### config.mk
export PLATFORM = ihp-sg13g2
export DESIGN_NAME = food_placer
export DESIGN_NICKNAME = d
export VERILOG_FILES = /design/src/rtl/snake_pkg.sv /design/src/rtl/grid_snap.sv /design/src/rtl/food_placer.sv
export SDC_FILE = /design/constraint.sdc
export NUM_CORES = 1
export LEC_CHECK = 0
export ABC_AREA = 1
export BUFFER_PORTS_ARGS = -buffer_cell sg13g2_buf_2
export CORE_ASPECT_RATIO = 2
export CORE_MARGIN = 24
export CORE_UTILIZATION = 43
export DETAILED_ROUTE_END_ITERATION = 10
export PLACE_DENSITY_LB_ADDON = 0.3
export SYNTH_ARGS = -nofsm -noshare
export SYNTH_HDL_FRONTEND = slang
export SYNTH_SLANG_ARGS = --single-unit
export TNS_END_PERCENT = 50
### constraint.sdc
create_clock -name clk -period 4 [get_ports clk]
set_clock_uncertainty 0.05 [all_clocks]
set_input_delay 0.6 -clock clk [delete_from_list [all_inputs] [get_ports clk]]
set_output_delay 0.6 -clock clk [all_outputs]
set_load 0.03 [all_outputs]
### src/rtl/snake_pkg.sv
// Shared food-placement constants: play grid, field bounds, coordinate widths, reset food position, FSM encoding.
package snake_pkg;
    localparam int XW         = 10;
    localparam int YW         = 9;
    localparam int GRID       = 20;
    localparam int X_MIN      = 20;
    localparam int X_MAX      = 600;
    localparam int Y_MIN      = 20;
    localparam int Y_MAX      = 440;
    localparam int MAX_LEN    = 64;
    localparam int MAX_RETRY  = 15;
    localparam int FOOD_X_RST = 300;
    localparam int FOOD_Y_RST = 200;

    typedef enum logic [1:0] {
        IDLE,
        SAMPLE,
        SCAN,
        DONE
    } state_t;
endpackage

### src/rtl/grid_snap.sv
// Combinational floor-to-GRID then clamp to [LO, HI]; zero latency, no flow control.
module grid_snap #(
    parameter int W    = 10,
    parameter int GRID = 20,
    parameter int LO   = 20,
    parameter int HI   = 600
) (
    input  logic [W-1:0] raw,
    output logic [W-1:0] snapped
);
    logic [W-1:0] floored;

    always_comb begin
        floored = raw - W'(raw % W'(GRID));
        snapped = floored;
        if (floored < W'(LO)) begin
            snapped = W'(LO);
        end else if (floored > W'(HI)) begin
            snapped = W'(HI);
        end
    end
endmodule

### src/rtl/food_placer.sv
// Samples a snapped random candidate and scans the snake body RAM until a free cell is found; L+4 edges per clean try.
// No queueing: place_req while busy is dropped; gives up with sticky place_fail after MAX_RETRY colliding tries.
module food_placer
    import snake_pkg::*;
(
    input  logic          clk,
    input  logic          rst_n,
    input  logic [XW-1:0] rand_x,
    input  logic [YW-1:0] rand_y,
    input  logic          place_req,
    input  logic [6:0]    snake_len,
    output logic [5:0]    seg_idx,
    input  logic [XW-1:0] seg_x,
    input  logic [YW-1:0] seg_y,
    output logic [XW-1:0] food_x,
    output logic [YW-1:0] food_y,
    output logic          food_valid,
    output logic          busy,
    output logic          place_fail
);
    state_t        state;
    logic [XW-1:0] snap_x, cand_x;
    logic [YW-1:0] snap_y, cand_y;
    logic [6:0]    len;
    logic [3:0]    attempt;
    logic          iss;      // a RAM read is being issued this cycle
    logic          rd_vld;   // seg_x/seg_y carry an issued read this cycle
    logic          rd_last;  // that read was segment len-1
    logic          last_iss;
    logic          hit;

    grid_snap #(.W(XW), .GRID(GRID), .LO(X_MIN), .HI(X_MAX)) u_snap_x (
        .raw     (rand_x),
        .snapped (snap_x)
    );

    grid_snap #(.W(YW), .GRID(GRID), .LO(Y_MIN), .HI(Y_MAX)) u_snap_y (
        .raw     (rand_y),
        .snapped (snap_y)
    );

    assign last_iss = ({1'b0, seg_idx} == (len - 7'd1));
    assign hit      = rd_vld && (seg_x == cand_x) && (seg_y == cand_y);

    always_ff @(posedge clk or negedge rst_n) begin
        if (!rst_n) begin
            state      <= IDLE;
            food_x     <= XW'(FOOD_X_RST);
            food_y     <= YW'(FOOD_Y_RST);
            food_valid <= 1'b0;
            busy       <= 1'b0;
            place_fail <= 1'b0;
            seg_idx    <= '0;
            cand_x     <= '0;
            cand_y     <= '0;
            len        <= '0;
            attempt    <= '0;
            iss        <= 1'b0;
            rd_vld     <= 1'b0;
            rd_last    <= 1'b0;
        end else begin
            case (state)
                IDLE: begin
                    if (place_req) begin
                        state      <= SAMPLE;
                        busy       <= 1'b1;
                        food_valid <= 1'b0;
                        place_fail <= 1'b0;
                        attempt    <= '0;
                        seg_idx    <= '0;
                    end
                end
                SAMPLE: begin
                    cand_x  <= snap_x;
                    cand_y  <= snap_y;
                    len     <= (snake_len > 7'(MAX_LEN)) ? 7'(MAX_LEN) : snake_len;
                    attempt <= attempt + 4'd1;
                    seg_idx <= '0;
                    rd_vld  <= 1'b0;
                    rd_last <= 1'b0;
                    iss     <= (snake_len != 7'd0);
                    state   <= (snake_len == 7'd0) ? DONE : SCAN;
                end
                SCAN: begin
                    rd_vld  <= iss;
                    rd_last <= last_iss;
                    if (iss) begin
                        if (last_iss) iss <= 1'b0;
                        else          seg_idx <= seg_idx + 6'd1;
                    end
                    // A hit drops any read still in flight and restarts from segment 0.
                    if (hit) begin
                        iss     <= 1'b0;
                        rd_vld  <= 1'b0;
                        seg_idx <= '0;
                        if (attempt == 4'(MAX_RETRY)) begin
                            state      <= IDLE;
                            busy       <= 1'b0;
                            place_fail <= 1'b1;
                        end else begin
                            state <= SAMPLE;
                        end
                    end else if (rd_vld && rd_last) begin
                        state <= DONE;
                    end
                end
                DONE: begin
                    food_x     <= cand_x;
                    food_y     <= cand_y;
                    food_valid <= 1'b1;
                    busy       <= 1'b0;
                    iss        <= 1'b0;
                    state      <= IDLE;
                end
                default: state <= IDLE;
            endcase
        end
    end
endmodule

==> Yosys cells after proc, flatten, opt, wreduce, memory -nomap -nowiden <==
Index checks and enable logic that the tools add are counted.
{ "totals": {"out_inout_bits": 28, "wordCells": 92, "in_bits": 48, "reg_bits": 63} }
{ "classes": {"n_mux": 34, "magnitude_cmp": 5, "addsub": 5, "eq_ne": 13, "n_div": 2, "reduce_logical": 19} }
{ "ops": {"columns": ["cell", "n"], "rows": [
  ["6-bit two-way mux", 4],
  ["10-bit two-way mux", 2],
  ["9-bit two-way mux", 2],
  ["6-bit case mux with 3 select lines", 1],
  ["1-bit two-way mux", 12],
  ["4-bit AND reduction", 3],
  ["10-bit == test", 1],
  ["10-bit greater-than comparator (second input constant)", 1],
  ["10-bit by 5-bit < comparator with 1-bit output (second input constant)", 1],
  ["10-bit by 5-bit modulo with 10-bit output (second input constant)", 1],
  ["10-bit subtractor", 1],
  ["9-bit == test", 1],
  ["9-bit greater-than comparator (second input constant)", 1],
  ["9-bit by 5-bit < comparator with 1-bit output (second input constant)", 1],
  ["9-bit by 5-bit modulo with 9-bit output (second input constant)", 1],
  ["3-bit inequality test (second input constant)", 3],
  ["3-bit nonzero test", 3],
  ["9-bit subtractor", 1],
  ["1-bit case mux with 2 select lines", 4],
  ["2-bit case mux with 4 select lines", 1],
  ["4-bit case mux with 2 select lines", 1],
  ["2-bit nonzero test", 4],
  ["6-bit by 7-bit == test with 1-bit output", 1],
  ["7-bit greater-than comparator (second input constant)", 1],
  ["other kinds (16)", 26]
]} }

==> Logic depth before layout (Yosys ltp) <==
Gate-level depths: netlist of the first run.
{ "logic_depth": {"word_depth": 6, "mapped_depth": 37, "depth_no_buf": 37} }

==> By module <==
From an unflattened synthesis of the first run, not the netlist that was laid out.
{ "hier_totals": {"hier_cells": 573, "area_unflattened_um2": 7595.0} }
{ "modules_own_cells": {"columns": ["mod", "n_inst", "cells_per_inst", "area_each_um2", "seq_area_each_um2"], "rows": [
  ["food_placer", 1, 374, 5797.0, 3086.3],
  ["grid_snap at u_snap_x", 1, 108, 987.0, 0.0],
  ["grid_snap at u_snap_y", 1, 91, 811.0, 0.0]
]} }

==> Least setup slack after synthesis of the first run <==
Ideal clock, no wire load.
{ "synth_timing": {"path_type": "input -> register", "from": "input port rand_x[9]", "to": "register cand_x[8]", "t_arrival_ns": 2.667, "required_ns": 3.831, "stages": 29, "n_path_buf": 1, "path_slack_ns": 1.164, "setup_ns": 0.119, "cell_sequence": "buf_8 -> nand2b_1 -> nand3_1 -> nand2_2 -> nand2_2 -> nand2_2 -> nand3_1 -> nand2_2 -> nand2_2 -> nand2_2 -> nand3_1 -> nand2b_2 -> nor2b_2 -> nand3_1 -> nand3_1 -> inv_2 -> nand3_1 -> nand3_1 -> nand2_1 -> nand2_2 -> nand2_2 -> nand2_2 -> nand3_1 -> nand2_2 -> nand3_1 -> nand2_1 -> nand3_1 -> nand2_1 -> nand2_2"} }
{ "synth_via": {"elab_chain_len": 5, "elab_cells_between_ends": 6, "cone_classes": "add/sub: 1; div: 1; order compare: 2; mux: 2"} }
{ "synth_rtl": {"columns": ["item", "line_no", "source"], "rows": [
  ["start: declaration", "food_placer.sv:8", "input logic [XW-1:0] rand_x,"],
  ["10-bit by 5-bit modulo with 10-bit output", "grid_snap.sv:14", "floored = raw - W'(raw % W'(GRID));"],
  ["10-bit subtractor (*)", "grid_snap.sv:14", null],
  ["10-bit greater-than comparator", "grid_snap.sv:18", "end else if (floored > W'(HI)) begin"],
  ["10-bit two-way mux", "grid_snap.sv:18", null],
  ["10-bit two-way mux (*)", "grid_snap.sv:16", "if (floored < W'(LO)) begin"],
  ["end signal: assignment", "food_placer.sv:74", "cand_x <= snap_x;"],
  ["end: declaration", "food_placer.sv:22", "logic [XW-1:0] snap_x, cand_x;"]
]} }
Mark *: on every way between the ends. The rest lies on a longest branch, timed or not.
A chain may end at the register's enable or synchronous reset.

==> Worst setup path in the final report of the first run <==
{ "layout_timing": {"from": "input port rand_y[6]", "to": "register cand_y[4]"} }
{ "layout_via": {"elab_chain_len": 5, "elab_cells_between_ends": 6, "cone_classes": "add/sub: 1; div: 1; order compare: 2; mux: 2"} }
{ "layout_rtl": {"columns": ["item", "line_no", "source"], "rows": [
  ["start: declaration", "food_placer.sv:9", "input logic [YW-1:0] rand_y,"],
  ["9-bit by 5-bit modulo with 9-bit output", "grid_snap.sv:14", null],
  ["9-bit subtractor (*)", "grid_snap.sv:14", null],
  ["9-bit greater-than comparator", "grid_snap.sv:18", null],
  ["9-bit two-way mux", "grid_snap.sv:18", null],
  ["9-bit two-way mux (*)", "grid_snap.sv:16", null],
  ["end signal: assignment", "food_placer.sv:75", "cand_y <= snap_y;"],
  ["end: declaration", "food_placer.sv:23", "logic [YW-1:0] snap_y, cand_y;"]
]} }
Marked as above.

==> results of run 1 <==
## worst paths after layout
kind                         endpoint  startpoint  slack, ns  cells past startpoint
max                         cand_y[4]   rand_y[6]       0.88                     28
min in group asynchronous  attempt[1]       rst_n       0.56                      1
min reg2reg                 food_y[2]   food_y[2]       0.24                      2
max reg2reg                seg_idx[5]      len[1]       1.86                     20
min                         food_y[2]   food_y[2]       0.24                      2
max in group asynchronous   cand_x[2]       rst_n       2.37                      5
## stage by stage
| step | instance area [um2] | power [uW] | hold WS (ns) | setup slack [ns] |
|---|---|---|---|---|
| finish | 7260 | 2250 | 0.238 | 0.883 |
| global route | 7260 | 2390 | 0.257 | 0.546 |
| detailed placement | 7040 | 1970 | 0.232 | 0.724 |
| floorplan | 6430 | 1720 | 0.218 | 1.16 |
| global placement | 7040 | 1940 | 0.229 | 0.843 |
| CTS | 7260 | 2270 | 0.241 | 0.907 |
## report_power, final
group	switching [uW]	internal, uW
clock network	129	166
registers	91.0	1060
logic	513	290
## logic make-up (layout without fill, tap and decap cells)
| kind of cell | Yosys count | after routing | synth area share [%] |
|---|---|---|---|
| other cells | 1 | 4 | 0.113 |
| xor+xnor | 18 | 18 | 4.08 |
| flops | 55 | 55 | 42.1 |
| buf+inv | 88 | 169 | 8.33 |
| simple gates | 254 | 254 | 33.8 |
| compound gates | 77 | 77 | 11.6 |
## final cells by class
| class | instances | area (um2) | share of cell area (%) |
|---|---|---|---|
| clock buffer | 9 | 212 | 2.93 |
| clock inverter | 1 | 5.44 | 0.0750 |
| timing repair buffer | 84 | 731 | 10.1 |
| tie | 4 | 29.0 | 0.400 |
| multi-input combinational | 349 | 3170 | 43.7 |
| inverter | 75 | 414 | 5.70 |
| sequential | 55 | 2690 | 37.1 |
## sequential cells by signal, summed over array words and instances, names as in the netlist
signal      count
iss             1
cand_y          7
food_y          7
cand_x          8
busy            1
rd_last         1
food_valid      1
len             7
rd_vld          1
food_x          8
attempt         4
state           2
seg_idx         6
place_fail      1
## cell usage in the layout, fill, tap and decap left out, types with 9 or more instances in the layout
master,count
a22oi_1,10
buf_2,67
dfrbpq_1,55
inv_1,73
nand3_1,33
nand2b_1,13
nand2_1,83
xnor2_1,16
nand2_2,31
nor3_1,12
o21ai_1,39
a21oi_1,22
buf_1,17
nor2_1,54
buf_8,9
## routing by layer
metal / track usage, % / routed length, um
Metal5: 0 / 0
Metal2: 17.7 / 7800
Metal4: 0.125 / 380
Metal3: 8.41 / 5040
## worst max-delay path, stage by stage
cell and delay, ns:
buf_2 0.08, nor2_1 0.06, nor3_1 0.16, nor2_1 0.08, o21ai_1 0.14, xnor2_1 0.09, inv_1 0.05, nand2_1 0.07
nand2_1 0.05, a21oi_1 0.08, nand2b_1 0.13, nor2_1 0.09, inv_1 0.06, nand2_1 0.05, nand2_2 0.08, o21ai_1 0.13
nand2b_1 0.11, nand2_1 0.06, nand2_1 0.04, nand2_1 0.09, xnor2_1 0.13, inv_1 0.04, nor2_1 0.04, a21oi_2 0.09
nand3_1 0.12, xnor2_1 0.15, nand4_1 0.15, a22oi_1 0.10
==> summary.txt, run 1 <==
Outcome - completed
Area delta synth->final - 13.3%
Sequential share of the synthesized area - 42.1%
Global-route wire length before repair - 20700 um
Inst Count DP - 567
Ys Warns - 1
Syn Inst Count - 493
CTS Buf Count - 9
Max-fanout violation count - 0
Number of synthesized register bits - 55
Clock period minus worst slack - 3.12 ns
Final Core Density - 49.6%
# nets final - 626
CTS tree - done
WP data arrival - 3.11 ns
Hold WC Path Type - reg -> reg
Clk root buf - buf_8
Vias in the first global route - 3267
Ranking of synthesized cells by area - dfrbpq_1, nand2_1, inv_1
Initial Util - 43.8%
DR pass1 iterations - 4
Detail Route Antenna Nets - 0
Synth Flop Type - dfrbpq_1
Max Buffers Root-to-Sink - 2
H-tree levels - 3
Peak supply drop - 4.69 mV
Fill cell count - 905
Cell Area, Synth - 0.00640 mm2
Wire per inst - 22.9 um
Count of hold-fix buffers inserted at cts - 0
Avg Synthesized Cell Area - 13.0 um2
Routed wire length - 13200 um
Setup TNS - 0 ns
RePlAce Congestion - 0.538
Die ar. - 0.0296 mm2
Yosys top cell by area - dfrbpq_1
DR vias - 3323
Final setup vio count - 0
Width of the chip - 134 um
Final period util - 77.9%
PortBufs - 67
Leakage power - 0.488 uW
Postcts setup bufs - 0
Clock slew at reported path FFs - 0.03 ns
Critical path class - in -> reg
Critical Path Source Type - primary input
Max-slew headroom - 89.5%
Post-synthesis cell type count - 32
# diodes - 0
Worst path required time - 4.00 ns
Max_cap viols - 0
Most common cell in the netlist - nand2_1
Initial drt markers - 210
CP endpoint kind - flip-flop
Unrepaired setup endpoints after global routing - false
DRC errors left - 0
Layout Cells excl Fill - 577
GRT overflow - 0
Clk Latency, worst-skew pair - 0.18 ns
Die height - 221 um
Largest net degree at the start of global routing - 9
Most frequent cells after synthesis - nand2_1, inv_1, dfrbpq_1
Gr usage total - 6.29%
Highest Clock Rate - 321 MHz
Synth top area share - 42.1%
Initial antenna violation count - 0
Post-detail-place hpwl - 11200 um
Worst-Margin Slew - 0.262 ns
TritonCTS Sinks - 55
CORE AREA - 0.0146 mm2
Site row count - 45
# resized after CTS - 0
Number of I/O pins - 76
N_taps - 0
PD cells - 310 mW/mm2
Avg Vias per Cell - 5.76
Slew Viols, Final - 0
Final hold vios - 0
Crit Path Max Fanout - 5
Share of cells above drive strength 1 - 19.8%
Power figures use the tool's default switching activity.
==> inputs of run 2 (changes only) <==
==> constraint.sdc (replaced) <==
create_clock -name clk -period 3.2 [get_ports clk]
set_clock_uncertainty 0.05 [all_clocks]
set_input_delay 0.48 -clock clk [delete_from_list [all_inputs] [get_ports clk]]
set_output_delay 0.48 -clock clk [all_outputs]
set_load 0.03 [all_outputs]
==> run 2 against run 1 <==
  * Sequential power increased by 25%
  * Non-clock buffer count grew 13
  * Sequential share of layout area is 0.59 points lower
  * Largest cell class unchanged
  * Utilization increased by 0.81 points
  * Global-route usage rose by 0.051 points
  * Clock power grew 23%
  * Clock-buffer cell count is the same
==> summary.txt, run 2 (synthesis results as in run 1) <==
Final period util - 93.0%
Slew Viols, Final - 0 (unchanged)
Post-detail-place hpwl - 11300 um (+0.65%)
Largest net degree at the start of global routing - 9 (unchanged)
Clk Latency, worst-skew pair - 0.18 ns (about the same)
Final Core Density - 50.5% (+0.81 points)
Critical Path Source Type - primary input
DR vias - 3370 (+1.4%)
Worst hold stages - 2 (unchanged)
Leakage power - 0.478 uW (-2.1%)
CP max stage delay - 0.20 ns (+0.04 ns)
Final hold vios - 0 (unchanged)
Unrepaired setup endpoints after global routing - true
CTS tree - done
CTS Buf Count - 9 (unchanged)
Setup TNS - 0 ns (unchanged)
Final Cell Area - 0.00737 mm2 (+1.6%)
N_taps - 0 (unchanged)
Area delta synth->final - 15.1%
DRC errors left - 0 (unchanged)
Routed wire length - 13500 um (+1.8%)
# nets final - 639 (+2.1%)
Detail Route Antenna Nets - 0 (unchanged)
Inst Count DP - 567 (unchanged)
Layout Cells excl Fill - 590 (+2.3%)
Gr usage total - 6.35% (+0.051 points)
Slowest-stage cell, CP - nand3_1
Fill cell count - 917 (+1.3%)
Max Buffers Root-to-Sink - 2 (unchanged)
Worst-Margin Slew - 0.279 ns (+0.0171 ns)
# diodes - 0 (unchanged)
Site row count - 45 (unchanged)
Outcome - completed
Hold WC Path Type - reg -> reg
DR pass1 iterations - 4 (unchanged)
CP endpoint kind - flip-flop
Largest regs - cand_x: 8 flops, food_x: 8 flops
Initial drt markers - 141 (-33%)
Wire per inst - 22.8 um (-0.42%)
Count of hold-fix buffers inserted at cts - 0 (unchanged)
Crit Path Max Fanout - 5 (unchanged)
Share of cells above drive strength 1 - 20.0% (+0.24 points)
Clock slew at reported path FFs - 0.03 ns (about the same)
WP data arrival - 2.99 ns (-0.12 ns)
Global-route wire length before repair - 20900 um (+1.0%)
Cell area after placement - 0.00704 mm2 (unchanged)
Final setup vio count - 0 (unchanged)
PortBufs - 67 (unchanged)
TritonCTS Sinks - 55 (unchanged)
Clk pwr share - 12.9% (-0.2 points)
Net Sw Frac - 32.5% (-0.039 points)
Clock period minus worst slack - 2.98 ns
Width of the chip - 134 um (unchanged)
CORE AREA - 0.0146 mm2 (unchanged)
Most used cell, CP - nand2_2
R2R cell count - 20 (unchanged)
GRT overflow - 0 (unchanged)
Clk root buf - buf_8
Total power - 2820 uW (+25%)
Cell internal pwr - 1910 uW (+26%)
Initial Util - 43.8% (unchanged)
Number of I/O pins - 76 (unchanged)
H-tree levels - 3 (unchanged)
Initial antenna violation count - 0 (unchanged)
RePlAce Congestion - 0.538 (-0.11%)
Worst path required time - 3.21 ns (-0.79 ns)
Max-slew headroom - 88.9% (-0.68 points)
Die ar. - 0.0296 mm2 (unchanged)
Flop pwr share - 51.2% (about the same)
Highest Clock Rate - 336 MHz
Commonest non-fill, non-tap cell in the layout - nand2_1
Max_cap viols - 0 (unchanged)
Critical path class - in -> reg
Commonest cells after routing, fill and taps aside - nand2_1, inv_1, buf_2
Max-fanout violation count - 0 (unchanged)
Logic pwr share - 36.0% (+0.3 points)
Vias in the first global route - 3283 (+0.49%)
Die height - 221 um (unchanged)
Avg Vias per Cell - 5.71 (-0.82%)
Peak supply drop - 2.25 mV (-52%)
P_sw - 918 uW (+25%)
PD cells - 383 mW/mm2 (+23%)
run 2: changes by cell type in the layout (fill, tap and decap cells not counted):
cell and delta:
nand2_1 -2, buf_4 +1, buf_1 +13, nor2b_2 +1
nor2b_1 -1, nor3_1 -1, buf_2 -1, nor3_2 +1
nand2_2 +2
run 2: worst max-delay path, delay by kind of cell:
kind / cells / cell delay [ns]
buffers and inverters: 3 / 0.21
AND/OR/NAND/NOR: 27 / 2.30
run 2: final cells by class:
class | count | area, um2 | area share, %
inverter | 75 | 414 | 5.61
tie | 4 | 29.0 | 0.394
multi-input combinational | 349 | 3190 | 43.2
clock buffer | 9 | 212 | 2.88
clock inverter | 1 | 5.44 | 0.0738
timing repair buffer | 97 | 831 | 11.3
sequential | 55 | 2690 | 36.5
run 2: repair_timing:
item                       in CTS  in global routing
setup buffers                   0                 13
hold endpoints to repair        0                  0
gates resized for setup         0                  5
setup endpoints to repair       0                  7
run 2: layer usage:
layer	wire length [um]	vias up	global-route usage, %	share of wire (%)
Metal2	7890	1462	17.9	59
Metal3	5140	89	8.56	38
Metal5	0	-	0	0
Metal1	-	1819	-	-
Metal4	445	0	0	3.3
run 2: stage by stage:
step / hold WS (ns) / setup WS (ns)
final: 0.239 / 0.223
after floorplan: 0.218 / 0.484
after global routing: 0.254 / -0.0365
after global placement: 0.229 / 0.167
after detailed placement: 0.232 / 0.0287
after CTS: 0.242 / 0.214
run 2: power by group through the flow:
| stage | clock [uW] | sequential, uW | combinational, uW |
|---|---|---|---|
| 2_1_floorplan | 0 | 1490 | 657 |
| 3_5_place_dp | 0 | 1450 | 1000 |
| 4_1_cts | 374 | 1450 | 1010 |
| 5_1_grt | 396 | 1470 | 1140 |
| 3_3_place_gp | 0 | 1440 | 983 |
| 6_report | 364 | 1440 | 1020 |
run 2: final timing paths:
check / from / to / slack [ns]
max in group asynchronous: rst_n / cand_x[2] / 1.91
worst min-delay path: place_fail / place_fail / 0.24
min in group asynchronous: rst_n / attempt[2] / 0.45
worst max-delay path: rand_x[7] / cand_x[8] / 0.22
worst min register to register: place_fail / place_fail / 0.24
worst max register to register: len[1] / seg_idx[5] / 1.12
